### config.mk
export PLATFORM = asap7
export DESIGN_NAME = flex_stp_lane_sr
export DESIGN_NICKNAME = d
export VERILOG_FILES = /design/src/rtl/flex_stp_pkg.sv /design/src/rtl/flex_stp_bit_counter.sv /design/src/rtl/flex_stp_lane_sr.sv
export SDC_FILE = /design/constraint.sdc
export NUM_CORES = 1
export LEC_CHECK = 0
export ABC_AREA = 1
export BUFFER_PORTS_ARGS = -buffer_cell BUFx4_ASAP7_75t_R
export CORE_MARGIN = 1.5
export CORE_UTILIZATION = 57
export CORNER = BC
export DETAILED_ROUTE_END_ITERATION = 6
export MAX_ROUTING_LAYER = M5
export PLACE_DENSITY = 0.91
export SETUP_SLACK_MARGIN = 15.0
export SLEW_MARGIN = 30
export SYNTH_ARGS = -nofsm -noshare
export SYNTH_HDL_FRONTEND = slang
export SYNTH_HIERARCHICAL = 1
export SYNTH_MINIMUM_KEEP_SIZE = 0
export SYNTH_SLANG_ARGS = --single-unit
### constraint.sdc
# times in ps, capacitances in fF
create_clock -name clk -period 360 [get_ports clk]
set_input_delay 90 -clock clk [delete_from_list [all_inputs] [get_ports clk]]
set_output_delay 90 -clock clk [all_outputs]
set_load 2 [all_outputs]
### src/rtl/flex_stp_pkg.sv
// Shared types and parameter helpers for the flex_stp lane deserialiser.
package flex_stp_pkg;

  typedef enum logic {
    MODE_NARROW = 1'b0,
    MODE_WIDE   = 1'b1
  } lane_mode_e;

  function automatic int cnt_width(input int word_bits);
    return $clog2(word_bits + 1);
  endfunction

  function automatic bit params_legal(input int word_bits, input int lanes);
    return (lanes > 0) && ((word_bits % lanes) == 0);
  endfunction

endpackage

### src/rtl/flex_stp_bit_counter.sv
// Bit counter for flex_stp_lane_sr: advances by 1 or LANES per shift, wraps at WORD_BITS.
module flex_stp_bit_counter
  import flex_stp_pkg::*;
#(
  parameter int WORD_BITS = 8,
  parameter int LANES     = 4,
  parameter int CW        = cnt_width(WORD_BITS)
) (
  input  logic          clk,
  input  logic          n_rst,
  input  logic          clear,
  input  logic          shift_enable,
  input  lane_mode_e    mode,
  output logic [CW-1:0] count,
  output logic          complete
);

  localparam logic [CW-1:0] G_WIDE   = CW'(LANES);
  localparam logic [CW-1:0] G_NARROW = CW'(1);
  localparam logic [CW-1:0] WORD_CNT = CW'(WORD_BITS);

  logic [CW-1:0] count_q, count_d, count_next;

  always_comb begin
    count_next = count_q + ((mode == MODE_WIDE) ? G_WIDE : G_NARROW);
    complete   = shift_enable && !clear && (count_next == WORD_CNT);
    count_d    = count_q;
    if (clear)
      count_d = '0;
    else if (shift_enable)
      count_d = complete ? '0 : count_next;
  end

  always_ff @(posedge clk or negedge n_rst) begin
    if (!n_rst) count_q <= '0;
    else        count_q <= count_d;
  end

  assign count = count_q;

endmodule

### src/rtl/flex_stp_lane_sr.sv
// Multi-lane serial-to-parallel deserialiser with word framing and a one-word holding register.
// Define FLEX_STP_OVF_EN to build the sticky overflow flag; otherwise overflow is tied low.
module flex_stp_lane_sr
  import flex_stp_pkg::*;
#(
  parameter int WORD_BITS = 8,
  parameter int LANES     = 4,
  parameter bit SHIFT_MSB = 1'b1
) (
  input  logic                 clk,
  input  logic                 n_rst,
  input  logic                 clear,
  input  logic                 wide_mode,
  input  logic                 shift_enable,
  input  logic [LANES-1:0]     serial_in,
  output logic [WORD_BITS-1:0] word_out,
  output logic                 word_valid,
  input  logic                 word_ready,
  output logic                 busy,
  output logic                 overflow
);

  localparam int CW = cnt_width(WORD_BITS);

  if (!params_legal(WORD_BITS, LANES)) begin : g_bad_params
    $error("flex_stp_lane_sr: WORD_BITS must be a multiple of LANES");
  end

  logic [CW-1:0]        count;
  logic                 complete;
  lane_mode_e           mode_q, mode_d, mode_eff;
  logic [WORD_BITS-1:0] sr_q, sr_d, sr_shift;
  logic [WORD_BITS-1:0] word_q, word_d;
  logic                 valid_q, valid_d;

  flex_stp_bit_counter #(
    .WORD_BITS (WORD_BITS),
    .LANES     (LANES),
    .CW        (CW)
  ) u_cnt (
    .clk          (clk),
    .n_rst        (n_rst),
    .clear        (clear),
    .shift_enable (shift_enable),
    .mode         (mode_eff),
    .count        (count),
    .complete     (complete)
  );

  always_comb begin
    // Mode is sampled only when a word starts; mid-word changes wait for the next word.
    mode_eff = (count == '0) ? (wide_mode ? MODE_WIDE : MODE_NARROW) : mode_q;
    mode_d   = mode_q;
    if (clear)
      mode_d = MODE_NARROW;
    else if (shift_enable && (count == '0))
      mode_d = mode_eff;

    if (mode_eff == MODE_WIDE) begin
      if (SHIFT_MSB) sr_shift = (sr_q << LANES) | WORD_BITS'(serial_in);
      else           sr_shift = (sr_q >> LANES) | (WORD_BITS'(serial_in) << (WORD_BITS - LANES));
    end else begin
      if (SHIFT_MSB) sr_shift = (sr_q << 1) | WORD_BITS'(serial_in[0]);
      else           sr_shift = (sr_q >> 1) | (WORD_BITS'(serial_in[0]) << (WORD_BITS - 1));
    end

    sr_d    = sr_q;
    word_d  = word_q;
    valid_d = valid_q;
    if (clear) begin
      sr_d    = '1;
      valid_d = 1'b0;
    end else begin
      if (shift_enable)
        sr_d = complete ? '1 : sr_shift;
      if (complete) begin
        if (!valid_q || word_ready) begin
          word_d  = sr_shift;
          valid_d = 1'b1;
        end
      end else if (valid_q && word_ready) begin
        valid_d = 1'b0;
      end
    end
  end

  always_ff @(posedge clk or negedge n_rst) begin
    if (!n_rst) begin
      mode_q  <= MODE_NARROW;
      sr_q    <= '1;
      word_q  <= '1;
      valid_q <= 1'b0;
    end else begin
      mode_q  <= mode_d;
      sr_q    <= sr_d;
      word_q  <= word_d;
      valid_q <= valid_d;
    end
  end

`ifdef FLEX_STP_OVF_EN
  logic ovf_q, ovf_d;

  always_comb begin
    ovf_d = clear ? 1'b0 : (ovf_q | (complete && valid_q && !word_ready));
  end

  always_ff @(posedge clk or negedge n_rst) begin
    if (!n_rst) ovf_q <= 1'b0;
    else        ovf_q <= ovf_d;
  end

  assign overflow = ovf_q;
`else
  assign overflow = 1'b0;
`endif

  assign word_out   = word_q;
  assign word_valid = valid_q;
  assign busy       = (count != '0);

endmodule

### asap7_excerpts/config.mk
# Some lines of asap7/config.mk
# The design's config.mk overrides what is set with ?=.
export DONT_USE_CELLS          = *x1p*_ASAP7* *xp*_ASAP7*
export DONT_USE_CELLS          += SDF* ICG*
export MIN_ROUTING_LAYER       ?= M2
export MIN_CLK_ROUTING_LAYER   ?= M4
export MAX_ROUTING_LAYER       ?= M7
### asap7_excerpts/tech.lef
# Some lines of asap7/lef/asap7_tech_1x_201209.lef
LAYER M1
  TYPE ROUTING ;
  DIRECTION VERTICAL ;
  PITCH 0.036 ;
  WIDTH 0.018 ;
END M1
LAYER M2
  TYPE ROUTING ;
  DIRECTION HORIZONTAL ;
  WIDTH 0.018 ;
  PITCH 0.045 0.036 ;
END M2
LAYER M3
  TYPE ROUTING ;
  DIRECTION VERTICAL ;
  PITCH 0.036 ;
  WIDTH 0.018 ;
END M3
LAYER M4
  TYPE ROUTING ;
  DIRECTION HORIZONTAL ;
  PITCH 0.048 ;
  WIDTH 0.024 ;
END M4
LAYER M5
  TYPE ROUTING ;
  DIRECTION VERTICAL ;
  PITCH 0.048 ;
  WIDTH 0.024 ;
END M5
LAYER M6
  TYPE ROUTING ;
  DIRECTION HORIZONTAL ;
  PITCH 0.064 ;
  WIDTH 0.032 ;
END M6
LAYER M7
  TYPE ROUTING ;
  DIRECTION VERTICAL ;
  PITCH 0.064 ;
  WIDTH 0.032 ;
  TYPE ROUTING ;
  DIRECTION VERTICAL ;
END M7
# Some lines of asap7/lef/asap7sc7p5t_28_R_1x_220121a.lef
SITE asap7sc7p5t
  CLASS CORE ;
  SIZE 0.054 BY 0.270 ;
END asap7sc7p5t
### asap7_excerpts/setRC.tcl
# Some lines of asap7/setRC.tcl
# kohm/um and fF/um, for estimates until the routed wires are extracted.
set_layer_rc -layer M2 -resistance 4.62311E-02 -capacitance 1.84542E-01
set_layer_rc -layer M3 -resistance 3.63251E-02 -capacitance 1.53955E-01
set_layer_rc -layer M4 -resistance 2.03083E-02 -capacitance 1.89434E-01
set_layer_rc -layer M5 -resistance 1.93005E-02 -capacitance 1.71593E-01
set_layer_rc -layer M6 -resistance 1.18619E-02 -capacitance 1.76146E-01
set_layer_rc -layer M7 -resistance 1.25311E-02 -capacitance 1.47030E-01
set_wire_rc -signal -resistance 3.23151E-02 -capacitance 1.73323E-01
set_wire_rc -clock -resistance 5.13971E-02 -capacitance 1.44549E-01
### asap7_excerpts/cells.lib
/* An excerpt, not the whole library; the values are those that the flow read. Cells: for some kinds
   of gate, the type with the most instances after synthesis (run 1). It also covers part of the
   worst setup path after synthesis (run 1). Delay tables are given for some arcs of that path, cut
   to the rows and columns near its slews and loads. Units and nominal conditions, the same in each
   file, are given once. Other cells, attributes and tables are omitted. */
/* asap7/lib/NLDM/asap7sc7p5t_AO_RVT_FF_nldm_211120.lib.gz */
library (asap7sc7p5t_AO_RVT_FF_nldm_211120) {
  delay_model : table_lookup;
  capacitive_load_unit (1,ff);
  leakage_power_unit : "1pW";
  time_unit : "1ps";
  voltage_unit : "1V";
  nom_temperature : 0;
  nom_voltage : 0.77;
  operating_conditions (PVT_0P77V_0C) {
    process : 1;
    temperature : 0;
    voltage : 0.77;
  }
  lu_table_template (delay_template_7x7_x1) {
    variable_1 : input_net_transition;
    variable_2 : total_output_net_capacitance;
  }
  cell (AOI21x1_ASAP7_75t_R) {
    area : 0.11664;
    leakage_power () {
      value : 80.7926;
    }
    pin (Y) {
      direction : output;
      function : "(!A1 * !B) + (!A2 * !B)";
      timing () {
        related_pin : "A1";
        timing_sense : negative_unate;
        timing_type : combinational;
        cell_rise (delay_template_7x7_x1) {
          index_1 ("20, 40, 80");
          index_2 ("0.36, 0.72");
          values ( \
            "8.19471, 9.52115", \
            "10.0914, 11.7436", \
            "12.8026, 14.9031" \
          );
        }
      }
    }
    pin (A1) {
      direction : input;
      capacitance : 1.23979;
    }
    pin (A2) {
      direction : input;
      capacitance : 1.08977;
    }
    pin (B) {
      direction : input;
      capacitance : 1.24162;
    }
  }
}
/* asap7/lib/NLDM/asap7sc7p5t_INVBUF_RVT_FF_nldm_220122.lib.gz */
library (asap7sc7p5t_INVBUF_RVT_FF_nldm_211120) {
  lu_table_template (delay_template_7x7_x1) {
    variable_1 : input_net_transition;
    variable_2 : total_output_net_capacitance;
  }
  cell (BUFx3_ASAP7_75t_R) {
    area : 0.08748;
    pin (Y) {
      direction : output;
      function : "A";
      timing () {
        related_pin : "A";
        timing_sense : positive_unate;
        timing_type : combinational;
        cell_rise (delay_template_7x7_x1) {
          index_1 ("5, 10, 20, 40");
          index_2 ("2.88, 5.76, 11.52");
          values ( \
            "13.2707, 16.1685, 21.4832", \
            "14.7776, 17.6644, 22.9715", \
            "17.495, 20.3944, 25.6585", \
            "21.1285, 24.0605, 29.4169" \
          );
        }
      }
    }
    pin (A) {
      direction : input;
      capacitance : 0.693513;
    }
  }
  cell (INVx1_ASAP7_75t_R) {
    area : 0.04374;
    leakage_power () {
      value : 32.6162;
    }
    pin (Y) {
      direction : output;
      function : "!A";
      timing () {
        related_pin : "A";
        timing_sense : negative_unate;
        timing_type : combinational;
        cell_rise (delay_template_7x7_x1) {
          index_1 ("5, 10, 20, 40");
          index_2 ("0.72, 1.44, 2.88, 5.76");
          values ( \
            "5.14806, 7.10554, 10.9386, 18.4988", \
            "6.61307, 8.77241, 12.5882, 20.1878", \
            "8.68634, 11.5546, 16.0743, 23.6779", \
            "11.5826, 15.3862, 21.4407, 30.6086" \
          );
        }
      }
    }
    pin (A) {
      direction : input;
      capacitance : 0.683716;
    }
  }
}
/* asap7/lib/NLDM/asap7sc7p5t_SIMPLE_RVT_FF_nldm_211120.lib.gz */
library (asap7sc7p5t_SIMPLE_RVT_FF_nldm_250407) {
  lu_table_template (delay_template_7x7) {
    variable_1 : input_net_transition;
    variable_2 : total_output_net_capacitance;
  }
  cell (NAND3x1_ASAP7_75t_R) {
    area : 0.16038;
    pin (Y) {
      direction : output;
      function : "(!A) + (!B) + (!C)";
      timing () {
        related_pin : "C";
        timing_sense : negative_unate;
        timing_type : combinational;
        cell_fall (delay_template_7x7) {
          index_1 ("5, 10");
          index_2 ("5.76, 11.52");
          values ( \
            "16.8085, 28.1252", \
            "17.721, 29.04" \
          );
        }
      }
    }
    pin (A) {
      direction : input;
      capacitance : 1.42068;
    }
    pin (B) {
      direction : input;
      capacitance : 1.38196;
    }
    pin (C) {
      direction : input;
      capacitance : 1.33341;
    }
  }
  cell (NOR3x1_ASAP7_75t_R) {
    area : 0.16038;
    pin (Y) {
      direction : output;
      function : "(!A * !B * !C)";
      timing () {
        related_pin : "A";
        timing_sense : negative_unate;
        timing_type : combinational;
        cell_fall (delay_template_7x7) {
          index_1 ("5, 10, 20, 40");
          index_2 ("0.72, 1.44, 2.88");
          values ( \
            "6.64539, 8.54189, 12.102", \
            "8.08031, 9.97993, 13.5747", \
            "9.96783, 12.4951, 16.6124", \
            "12.5634, 15.8204, 21.1635" \
          );
        }
      }
    }
    pin (A) {
      direction : input;
      capacitance : 1.43523;
    }
    pin (B) {
      direction : input;
      capacitance : 1.39649;
    }
    pin (C) {
      direction : input;
      capacitance : 1.3572;
    }
  }
  cell (XOR2x2_ASAP7_75t_R) {
    area : 0.16038;
    pin (Y) {
      direction : output;
      function : "(A * !B) + (!A * B)";
      timing () {
        related_pin : "A";
        timing_sense : non_unate;
        timing_type : combinational;
        cell_rise (delay_template_7x7) {
          index_1 ("10, 20, 40");
          index_2 ("1.44, 2.88");
          values ( \
            "24.9618, 27.5928", \
            "27.5547, 30.1879", \
            "31.3886, 34.001" \
          );
        }
      }
    }
    pin (A) {
      direction : input;
      capacitance : 0.995826;
    }
    pin (B) {
      direction : input;
      capacitance : 1.08174;
    }
  }
}
/* asap7/lib/NLDM/asap7sc7p5t_SEQ_RVT_FF_nldm_220123.lib */
library (asap7sc7p5t_SEQ_RVT_FF_nldm_220123) {
  cell (DFFASRHQNx1_ASAP7_75t_R) {
    area : 0.37908;
    leakage_power () {
      value : 190.671;
    }
    pin (QN) {
      direction : output;
      function : "IQN";
    }
    pin (CLK) {
      direction : input;
      capacitance : 0.503152;
    }
    pin (D) {
      direction : input;
      capacitance : 0.623429;
    }
    pin (RESETN) {
      direction : input;
      capacitance : 0.802909;
    }
    pin (SETN) {
      direction : input;
      capacitance : 1.16446;
    }
    ff (IQN,IQNN) {
      clear : "!SETN";
      clocked_on : "CLK";
      next_state : "!D";
      preset : "!RESETN";
    }
  }
}
# Use of the excerpt's cells after synthesis (run 1)
# synth_cells_by_type
cell_type	count	area_um2
AOI21x1	28	3.266
INVx1	26	1.137
DFFASRHQNx1	21	7.961
XOR2x2	3	0.481
NAND3x1	2	0.321
NOR3x1	1	0.160
BUFx3	1	0.087
other types (20)	63	6.007
all cells	145	19.421

# Cell delays on the worst setup path before layout (run 1)
# OpenSTA, ideal clock, no wires.
# synth_path_start
path_kind	input-to-reg
port_arrival_ps	90.0
# synth_path_arcs
cell_type	pins	edge_in_out	input_transition_ps	output_load_fF	arc_delay_ps
INVx1	A->Y	fall->rise	0.0	1.33	5.2
NAND3x1	C->Y	rise->fall	8.8	9.47	24.8
NAND2x2	A->Y	fall->rise	47.4	3.05	21.1
INVx3	A->Y	rise->fall	23.3	4.68	10.8
INVx2	A->Y	fall->rise	13.1	1.38	6.8
OAI21x1	B->Y	rise->fall	7.8	2.08	10.0
NAND2x1	B->Y	fall->rise	17.2	0.92	10.1
XOR2x2	A->Y	rise->rise	13.1	2.67	28.0
NOR3x1	A->Y	rise->fall	12.9	0.68	8.5
INVx1	A->Y	fall->rise	13.3	2.94	13.9
NOR2x1	B->Y	rise->fall	20.3	1.05	10.0
NAND2x1	A->Y	fall->rise	12.3	1.26	11.6
BUFx3	A->Y	rise->rise	13.8	7.69	20.5
INVx2	A->Y	rise->fall	18.5	7.44	15.7
AOI21x1	A1->Y	fall->rise	21.5	0.62	9.3
# synth_capture
arrival_time_ps	296.4
t_required_ps	345.0
slack_ps	48.6

==> impl_metrics.env, run 1 <==
export IMPL_status="completed"
export IMPL_r2r_cells=16
export IMPL_start_util_pct=59.3
export IMPL_ir_worst_vdd_v=0.0130
export IMPL_holdPathStages=1
export IMPL_path_class="reg -> reg"
export IMPL_ys_types=27
export IMPL_drt_iter0_markers=21
export IMPL_area_growth_pct=21.2
export IMPL_die_y_um=8.84
export IMPL_hold_violations=0
export IMPL_io_buffers=19
export IMPL_grt_max_degree=22
export IMPL_drt_pass1_iter_count=3
export IMPL_cap_violations=0
export IMPL_antenna_cells=0
export IMPL_synthAdderAreaFrac_pct=0
export IMPL_nFillCells=176
export IMPL_dieWidth_um=8.84
export IMPL_die_area_um2=78.1
export IMPL_viasPerCell=5.50
export IMPL_synth_comb_area_leader="compound AO/OA/AOI/OAI gates"
export IMPL_routed_wirelength_um=311
export IMPL_grt_util_all_layers_pct=7.10
export IMPL_crit_path_max_fanout=11
export IMPL_synth_simple_gate_area_share_pct=22.6
export IMPL_netlist_instances=145
export IMPL_fmax_mhz=3130
export IMPL_final_cell_mix="28 x AOI21x1, 26 x INVx1, 21 x DFFASRHQNx1, 21 x TIEHIx1, 19 x BUFx4"
export IMPL_rsz0062_at_grt="false"
export IMPL_coreArea_um2=32.8
export IMPL_cts_setup_buffers=0
export IMPL_fin_crit_sh_pct=88.8
export IMPL_netlist_area_um2=19.4
export IMPL_first_global_vias=1225
export IMPL_slew_viol_final=0
export IMPL_critPathBufInv=5
export IMPL_path_clk_slew_ps=26
export IMPL_yosysWarnings=33
export IMPL_path_delay_family="simple AND/OR/NAND/NOR gates"
export IMPL_relSlewSlack_pct=79.2
export IMPL_ant_nets=0
export IMPL_cts_sinks=21
export IMPL_row_count=21
export IMPL_finish_net_count=195
export IMPL_start_kind="flop"
export IMPL_avgRoutedWirePerCell_um=1.38
export IMPL_synth_compound_area_share_pct=23.3
export IMPL_postCtsHoldBufs=0
export IMPL_fin_tns_setup_ps=0
export IMPL_powerDensity_nw_per_um2=21500
export IMPL_pin_count=21
export IMPL_avgSynthCellArea_um2=0.134
export IMPL_cts_buffers=3
export IMPL_clock_skew_ps=3.07
export IMPL_tritoncts="built"
export IMPL_layout_commonest_cell="AOI21x1"
export IMPL_crit_top_cell="NAND2x2"
export IMPL_ctsHtreeMaxLevel=1
export IMPL_ys_seq_area_share_pct=41.0
export IMPL_grt_overflow_total=0
export IMPL_ctsResizeCount=0
export IMPL_min_period_ps=320
export IMPL_max_stage_delay_ps=59
export IMPL_cts_root_buffer="BUFx2"
export IMPL_gp_congestion=0.520
export IMPL_setup_viol=0
export IMPL_worst_path_stages=16
export IMPL_clock_tree_buffer_depth=2
export IMPL_path_cells="INVx1 > NOR2x2 > NAND2x2 > NAND2x2 > NAND2x2 > INVx3 > INVx2 > OAI21x1 > NAND2x1 > XOR2x2 > NOR3x1 > INVx1 > NOR2x1 > NAND2x2 > INVx2 > AOI21x1"
export IMPL_clock_latency_ps=34
export IMPL_drive_above_1_share_pct=31.0
export IMPL_grt_pass1_wl_um=562
export IMPL_worst_slew_pin_slew_ps=66.6
export IMPL_critPathArrivalTime_ps=342
export IMPL_remaining_drc_errors=0
export IMPL_synth_seq_cells=21
export IMPL_crit_path_end_kind="flop"
export IMPL_hold_path_class="reg -> reg"
export IMPL_synth_xor_xnor_area_share_pct=3.38
export IMPL_crit_path_top_delay_cell="DFFASRHQNx1"
export IMPL_dp_hpwl_um=265
export IMPL_fin_cells=226
export IMPL_dp_cells=222
export IMPL_leakagePower_nw=13.1
export IMPL_required_ps=382
export IMPL_dr_total_vias=1243
==> state kept, by name (all words and copies together), names as in the netlist <==
signal and flops:
mode_q 1, word_out 8, word_valid 1, u_cnt/count 4
sr_q 7
==> report_power, final <==
| part | internal [mW] | switching (mW) | leakage, nW |
|---|---|---|---|
| Sequential | 0.118 | 0.0228 | 2.53 |
| Combinational | 0.128 | 0.197 | 10.4 |
| Clock | 0.0149 | 0.0265 | 0.174 |
| Total | 0.261 | 0.246 | 13.1 |
==> kinds of logic after synthesis <==
group	after synthesis
and+or+nand+nor	43
AOI/OAI and AO/OA	39
buffers and inverters	35
DFF	21
xor gates and xnor gates	4
other	3
==> per-layer routing <==
metal | global-route usage [%] | up-vias | wire, um
M1 | - | 497 | -
M3 | 10.9 | 76 | 159
M5 | 1.30 | 0 | 7
M7 | - | - | 0
M4 | 1.32 | 13 | 29
M2 | 12.9 | 657 | 115
M6 | - | 0 | 0
==> synth_stat cells <==
library cell / n / area [um2]
AOI21x1: 28 / 3.27
INVx1: 26 / 1.14
DFFASRHQNx1: 21 / 7.96
AND2x2: 13 / 1.14
NOR2x1: 13 / 1.14
NAND2x1: 5 / 0.437
NAND2x2: 5 / 0.729
INVx2: 4 / 0.233
OAI21x1: 4 / 0.467
BUFx2: 3 / 0.219
XOR2x2: 3 / 0.481
AO21x1: 2 / 0.175
NAND3x1: 2 / 0.321
NOR2x2: 2 / 0.292
TIEHIx1: 2 / 0.0875
AND3x1: 1 / 0.0875
AO21x2: 1 / 0.102
AO22x1: 1 / 0.131
AO22x2: 1 / 0.146
AOI22x1: 1 / 0.146
BUFx3: 1 / 0.0875
INVx3: 1 / 0.0729
NOR3x1: 1 / 0.160
OA21x2: 1 / 0.102
OR2x2: 1 / 0.0875
TIELOx1: 1 / 0.0437
XOR2x1: 1 / 0.175
==> cell type report <==
type | instances | area [um2] | area share [%]
multi-input cells | 86 | 9.64 | 40.9
tie cells | 22 | 0.962 | 4.09
well taps | 42 | 1.22 | 5.20
repair buffers | 20 | 2.03 | 8.61
clock buffers | 4 | 0.292 | 1.24
flip-flops and latches | 21 | 7.96 | 33.8
inverters | 31 | 1.44 | 6.13
==> per-stage QoR <==
| step | power [mW] | hold WS (ps) | util [%] | worst slack [ps] | instance area [um2] |
|---|---|---|---|---|---|
| floorplan | 0.415 | 42.9 | - | 48.6 | 20.3 |
| global placement | 0.465 | 46.4 | 70.8 | 35.6 | 23.2 |
| detailed placement | 0.471 | 47.6 | 70.8 | 30.7 | 23.2 |
| CTS | 0.510 | 47.6 | 71.7 | 27.1 | 23.5 |
| global route | 0.529 | 49.0 | 71.9 | 27.5 | 23.5 |
| finish | 0.507 | 47.2 | 71.9 | 40.3 | 23.5 |
==> final timing paths <==
path	endpoint	slack [ps]	startpoint
min reg2reg	sr_q[0]	47	sr_q[0]
max	word_out[3]	40	u_cnt/count[0]
min	sr_q[0]	47	sr_q[0]
max in group asynchronous	sr_q[0]	269	n_rst
max reg2reg	word_out[3]	40	u_cnt/count[0]
min in group asynchronous	mode_q	60	n_rst
Power figures use the tool's default switching activity.
==> run 2: changes to the inputs <==
--- a/config.mk
+++ b/config.mk
@@ -8,7 +8,7 @@
 export ABC_AREA = 1
 export BUFFER_PORTS_ARGS = -buffer_cell BUFx4_ASAP7_75t_R
 export CORE_MARGIN = 1.5
-export CORE_UTILIZATION = 57
+export CORE_UTILIZATION = 58
 export CORNER = BC
 export DETAILED_ROUTE_END_ITERATION = 6
 export MAX_ROUTING_LAYER = M5
@@ -17,6 +17,4 @@
 export SLEW_MARGIN = 30
 export SYNTH_ARGS = -nofsm -noshare
 export SYNTH_HDL_FRONTEND = slang
-export SYNTH_HIERARCHICAL = 1
-export SYNTH_MINIMUM_KEEP_SIZE = 0
 export SYNTH_SLANG_ARGS = --single-unit
==> impl_metrics.env, run 2 <==
export IMPL_fin_cells=237
export IMPL_dieWidth_um=9.02
export IMPL_path_class="reg -> out"
export IMPL_leakagePower_nw=12.7
export IMPL_avgSynthCellArea_um2=0.136
export IMPL_status="completed"
export IMPL_fin_tns_setup_ps=0
export IMPL_synth_top_area_share_pct=37.9
export IMPL_fmax_mhz=3770
export IMPL_final_cell_mix="22 x INVx1, 21 x DFFASRHQNx1, 21 x TIEHIx1, 19 x BUFx4, 17 x NOR2x1"
export IMPL_ir_worst_vdd_v=0.00462
export IMPL_netlist_instances=155
export IMPL_dp_cells=233
export IMPL_ant_nets=0
export IMPL_drt_pass1_iter_count=2
export IMPL_min_period_ps=265
export IMPL_synth_area_leaders="DFFASRHQNx1 38%, OAI21x1 8.9%, NOR2x1 7.1%"
export IMPL_critPathArrivalTime_ps=175
export IMPL_coreArea_um2=34.0
export IMPL_dr_total_vias=1416
export IMPL_setup_viol=0
export IMPL_fin_util_pct=74.3
export IMPL_tritoncts="built"
export IMPL_rsz0062_at_grt="false"
export IMPL_cap_violations=0
export IMPL_cts_setup_buffers=0
export IMPL_p_total_uw=478
export IMPL_cts_buffers=3
export IMPL_start_util_pct=61.8
export IMPL_start_kind="flop"
export IMPL_antenna_cells=0
export IMPL_gp_congestion=0.507
export IMPL_fin_crit_sh_pct=73.7
export IMPL_fin_ws_ps=94.8
export IMPL_hold_path_class="reg -> reg"
export IMPL_dp_slack_ps=95.7
export IMPL_power_switching_uw=215
export IMPL_ctsResizeCount=0
export IMPL_postCtsHoldBufs=0
export IMPL_clkPwrFrac_pct=12.3
export IMPL_grt_max_degree=22
export IMPL_row_count=21
export IMPL_crit_path_max_fanout=5
export IMPL_io_buffers=19
export IMPL_synth_seq_cells=21
export IMPL_first_global_vias=1351
export IMPL_cts_root_buffer="BUFx2"
export IMPL_sw_frac_of_total_pct=45.0
export IMPL_path_clk_slew_ps=28
export IMPL_yosysWarnings=1
export IMPL_r2r_cells=9
export IMPL_hold_violations=0
export IMPL_die_area_um2=81.3
export IMPL_remaining_drc_errors=0
export IMPL_dp_hpwl_um=294
export IMPL_largest_reg_flops=8
export IMPL_max_stage_delay_ps=63
export IMPL_synth_largest_area_cell="DFFASRHQNx1"
export IMPL_power_frac_seq_pct=29.9
export IMPL_clock_latency_ps=36
export IMPL_layout_commonest_cell="INVx1"
export IMPL_area_growth_pct=20.1
export IMPL_holdWs_ps=46.3
export IMPL_ctsHtreeMaxLevel=1
export IMPL_grt_overflow_total=0
export IMPL_clock_tree_buffer_depth=2
export IMPL_grt_pass1_wl_um=608
export IMPL_holdPathStages=3
export IMPL_drt_iter0_markers=11
export IMPL_finish_net_count=206
export IMPL_place_area_um2=24.8
export IMPL_powerDensity_nw_per_um2=18900
export IMPL_ys_types=24
export IMPL_crit_path_end_kind="primary output"
export IMPL_netlist_area_um2=21.0
export IMPL_nFillCells=175
export IMPL_combPwrFrac_pct=57.8
export IMPL_relSlewSlack_pct=68.8
export IMPL_grt_util_all_layers_pct=7.58
export IMPL_slew_viol_final=0
export IMPL_worst_slew_pin_slew_ps=99.7
export IMPL_clock_skew_ps=3.14
export IMPL_synth_flop_cell="DFFASRHQNx1"
export IMPL_ys_seq_area_share_pct=37.9
export IMPL_avgRoutedWirePerCell_um=1.50
export IMPL_cts_sinks=21
export IMPL_pin_count=21
export IMPL_synth_most_common_cell="INVx1"
export IMPL_p_int_uw=263
export IMPL_routed_wirelength_um=356
export IMPL_drive_above_1_share_pct=23.1
export IMPL_required_ps=270
export IMPL_ys_top_cells_by_count="22 x INVx1, 21 x DFFASRHQNx1, 17 x NOR2x1"
export IMPL_fin_area_um2=25.2
export IMPL_path_cells="NAND2x2 > NOR2x1 > INVx1 > BUFx4"
export IMPL_synthArstFlopShare_pct=100
export IMPL_viasPerCell=5.97
export IMPL_die_y_um=9.02
export IMPL_crit_path_top_delay_cell="DFFASRHQNx1"
## run 2: cell count changes in the layout (fill, tap and decap cells not counted), moves of 6 or more
cell,change
AND2x2,-6
NAND3x1,+7
OAI21x1,+12
AOI21x1,-17
AO21x1,+7
NAND2x1,+11
## run 2: path summary, 6_finish.rpt
kind	slack, ps	from	endpoint
max	95	u_cnt.count[2]	busy
min	46	word_out[5]	word_out[5]
max reg2reg	116	u_cnt.count[1]	sr_q[2]
min reg2reg	46	word_out[5]	word_out[5]
max in group asynchronous	270	n_rst	word_out[0]
min in group asynchronous	60	n_rst	u_cnt.count[1]
## run 2: cell families after synthesis
group | Yosys count | synth area share (%)
other cells | 2 | 0.416
compound gates | 41 | 21.8
flops | 21 | 37.9
xor+xnor | 3 | 2.36
buf+inv | 29 | 6.94
simple gates | 59 | 30.6
## run 2: layout make-up
cell class / count / area, um2 / area share, %
multi-input combinational: 103 / 11.5 / 45.6
timing repair buffer: 19 / 1.94 / 7.68
tap: 42 / 1.22 / 4.85
inverter: 26 / 1.20 / 4.74
sequential: 21 / 7.96 / 31.5
clock buffer: 4 / 0.452 / 1.79
tie: 22 / 0.962 / 3.81
## run 2: critical path, delay by kind of cell, from the launching register on
kind	cells	cell delay, ps
DFF	1	63
buffers and inverters	2	30
and+or+nand+nor	2	46
## run 2: power by group through the flow
stage | combinational [mW] | sequential (mW) | clock, mW
2_1_floorplan | 0.225 | 0.141 | 0
3_3_place_gp | 0.271 | 0.145 | 0
3_5_place_dp | 0.276 | 0.146 | 0
4_1_cts | 0.277 | 0.143 | 0.0588
5_1_grt | 0.288 | 0.145 | 0.0611
6_report | 0.276 | 0.143 | 0.0586
## run 2: per-layer routing
layer	global-route usage, %	vias up	routed length [um]
M1	-	549	-
M4	1.65	19	30
M6	-	0	0
M2	12.3	772	125
M3	12.4	76	183
M7	-	-	0
M5	1.82	0	16
==> run 3: changes to the inputs <==
==> constraint.sdc (replaced) <==
# times in ps, capacitances in fF
create_clock -name clk -period 270 [get_ports clk]
set_input_delay 67.5 -clock clk [delete_from_list [all_inputs] [get_ports clk]]
set_output_delay 67.5 -clock clk [all_outputs]
set_load 2 [all_outputs]
==> impl_metrics.env, run 3 (synthesis gave the netlist of run 2 again) <==
export IMPL_routed_wirelength_um=369
export IMPL_area_growth_pct=19.8
export IMPL_crit_path_end_kind="flop"
export IMPL_cts_buffers=3
export IMPL_start_util_pct=61.8
export IMPL_cap_violations=0
export IMPL_grt_util_all_layers_pct=7.82
export IMPL_grt_pass1_wl_um=625
export IMPL_setup_worst_path_start="u_cnt.count[1]"
export IMPL_critPathBufInv=1
export IMPL_largest_reg_flops=8
export IMPL_p_int_uw=330
export IMPL_row_count=21
export IMPL_drt_iter0_markers=43
export IMPL_die_area_um2=81.3
export IMPL_clock_tree_buffer_depth=2
export IMPL_antenna_cells=0
export IMPL_clkPwrFrac_pct=9.1
export IMPL_cts_root_buffer="BUFx2"
export IMPL_fmax_mhz=4110
export IMPL_leakagePower_nw=12.6
export IMPL_postCtsHoldBufs=0
export IMPL_fin_crit_sh_pct=90.2
export IMPL_grt_overflow_total=0
export IMPL_cts_setup_buffers=0
export IMPL_viasPerCell=5.91
export IMPL_power_switching_uw=284
export IMPL_grt_max_degree=22
export IMPL_finish_net_count=207
export IMPL_ir_worst_vdd_v=0.00606
export IMPL_io_buffers=19
export IMPL_path_clk_slew_ps=26
export IMPL_combPwrFrac_pct=59.9
export IMPL_coreArea_um2=34.0
export IMPL_crit_reg2reg_launch="u_cnt.count[1]"
export IMPL_powerDensity_nw_per_um2=24400
export IMPL_clock_latency_ps=34
export IMPL_dr_total_vias=1407
export IMPL_hold_violations=0
export IMPL_slew_viol_final=0
export IMPL_fin_ws_ps=26.4
export IMPL_min_period_ps=244
export IMPL_tritoncts="built"
export IMPL_path_class="reg -> reg"
export IMPL_fin_tns_setup_ps=0
export IMPL_critPathArrivalTime_ps=266
export IMPL_required_ps=292
export IMPL_die_y_um=9.02
export IMPL_drt_pass1_iter_count=2
export IMPL_ant_nets=0
export IMPL_pin_count=21
export IMPL_hold_path_class="in -> async"
export IMPL_avgRoutedWirePerCell_um=1.55
export IMPL_start_kind="flop"
export IMPL_power_frac_seq_pct=31.0
export IMPL_gp_congestion=0.507
export IMPL_path_cells="NAND2x2 > INVx2 > AOI21x1 > NOR2x2 > AOI21x1 > OAI21x1 > NOR2x2 > NOR2x2 > AOI21x1"
export IMPL_dp_hpwl_um=304
export IMPL_crit_path_max_fanout=10
export IMPL_worst_slew_pin_slew_ps=97.4
export IMPL_drive_above_1_share_pct=23.5
export IMPL_layout_commonest_cell="INVx1"
export IMPL_path_delay_family="simple AND/OR/NAND/NOR gates"
export IMPL_ctsResizeCount=0
export IMPL_nFillCells=183
export IMPL_cts_sinks=21
export IMPL_relSlewSlack_pct=69.6
export IMPL_sw_frac_of_total_pct=46.3
export IMPL_clock_skew_ps=2.57
export IMPL_crit_path_top_delay_cell="DFFASRHQNx1"
export IMPL_holdWs_ps=38.2
export IMPL_dieWidth_um=9.02
export IMPL_max_stage_delay_ps=60
export IMPL_status="completed"
export IMPL_remaining_drc_errors=0
export IMPL_first_global_vias=1360
export IMPL_rsz0062_at_grt="false"
export IMPL_final_cell_mix="22 x INVx1, 21 x DFFASRHQNx1, 21 x TIEHIx1, 19 x BUFx4, 17 x NOR2x1"
export IMPL_dp_slack_ps=27.5
export IMPL_setup_viol=0
export IMPL_ctsHtreeMaxLevel=1
run 3: area by class of cell:
class                           instances  area, um2  share of cell area (%)
Sequential cell                        21       7.96                    31.6
Multi-Input combinational cell        103       11.5                    45.7
Inverter                               26       1.20                    4.75
Timing Repair Buffer                   20       2.03                    8.05
Clock buffer                            4      0.292                    1.16
Tie cell                               22      0.962                    3.82
Tap cell                               42       1.22                    4.87
run 3: worst paths after layout:
kind	endpoint	slack, ps	cells after the start
min in group clk	word_out[4]	46	3
worst max register to register	sr_q[6]	26	9
worst max-delay path	sr_q[6]	26	9
max in group asynchronous	word_out[2]	201	1
worst min register to register	word_out[4]	46	3
worst min-delay path	u_cnt.count[1]	38	1
run 3: power by group through the flow:
stage	logic [mW]	clock network [mW]	registers, mW
finish	0.368	0.0557	0.191
global route	0.386	0.0594	0.193
CTS	0.370	0.0571	0.191
detailed placement	0.369	0	0.194
global placement	0.362	0	0.194
floorplan	0.301	0	0.187
run 3: routing by layer:
metal	vias to the layer above	global-route usage (%)	wire length, um
M7	-	-	0
M6	0	-	0
M5	0	1.82	14
M4	18	1.65	26
M3	58	13.2	198
M2	781	12.2	130
M1	550	-	-
run 3: stage by stage:
step | util (%) | power, mW | cell area [um2] | instances
global placement | 73.2 | 0.556 | 24.9 | 234
global route | 74.0 | 0.638 | 25.2 | 238
floorplan | - | 0.488 | 21.9 | 175
CTS | 74.0 | 0.618 | 25.2 | 238
detailed placement | 73.2 | 0.564 | 24.9 | 234
finish | 74.0 | 0.615 | 25.2 | 238
run 3: worst reg2reg max path: cells and delay by family (launching register included):
kind                   cells  stage delay [ps]
and+or+nand+nor            4              102
DFF                        1               60
buffers and inverters      1               11
AOI/OAI and AO/OA          4               59
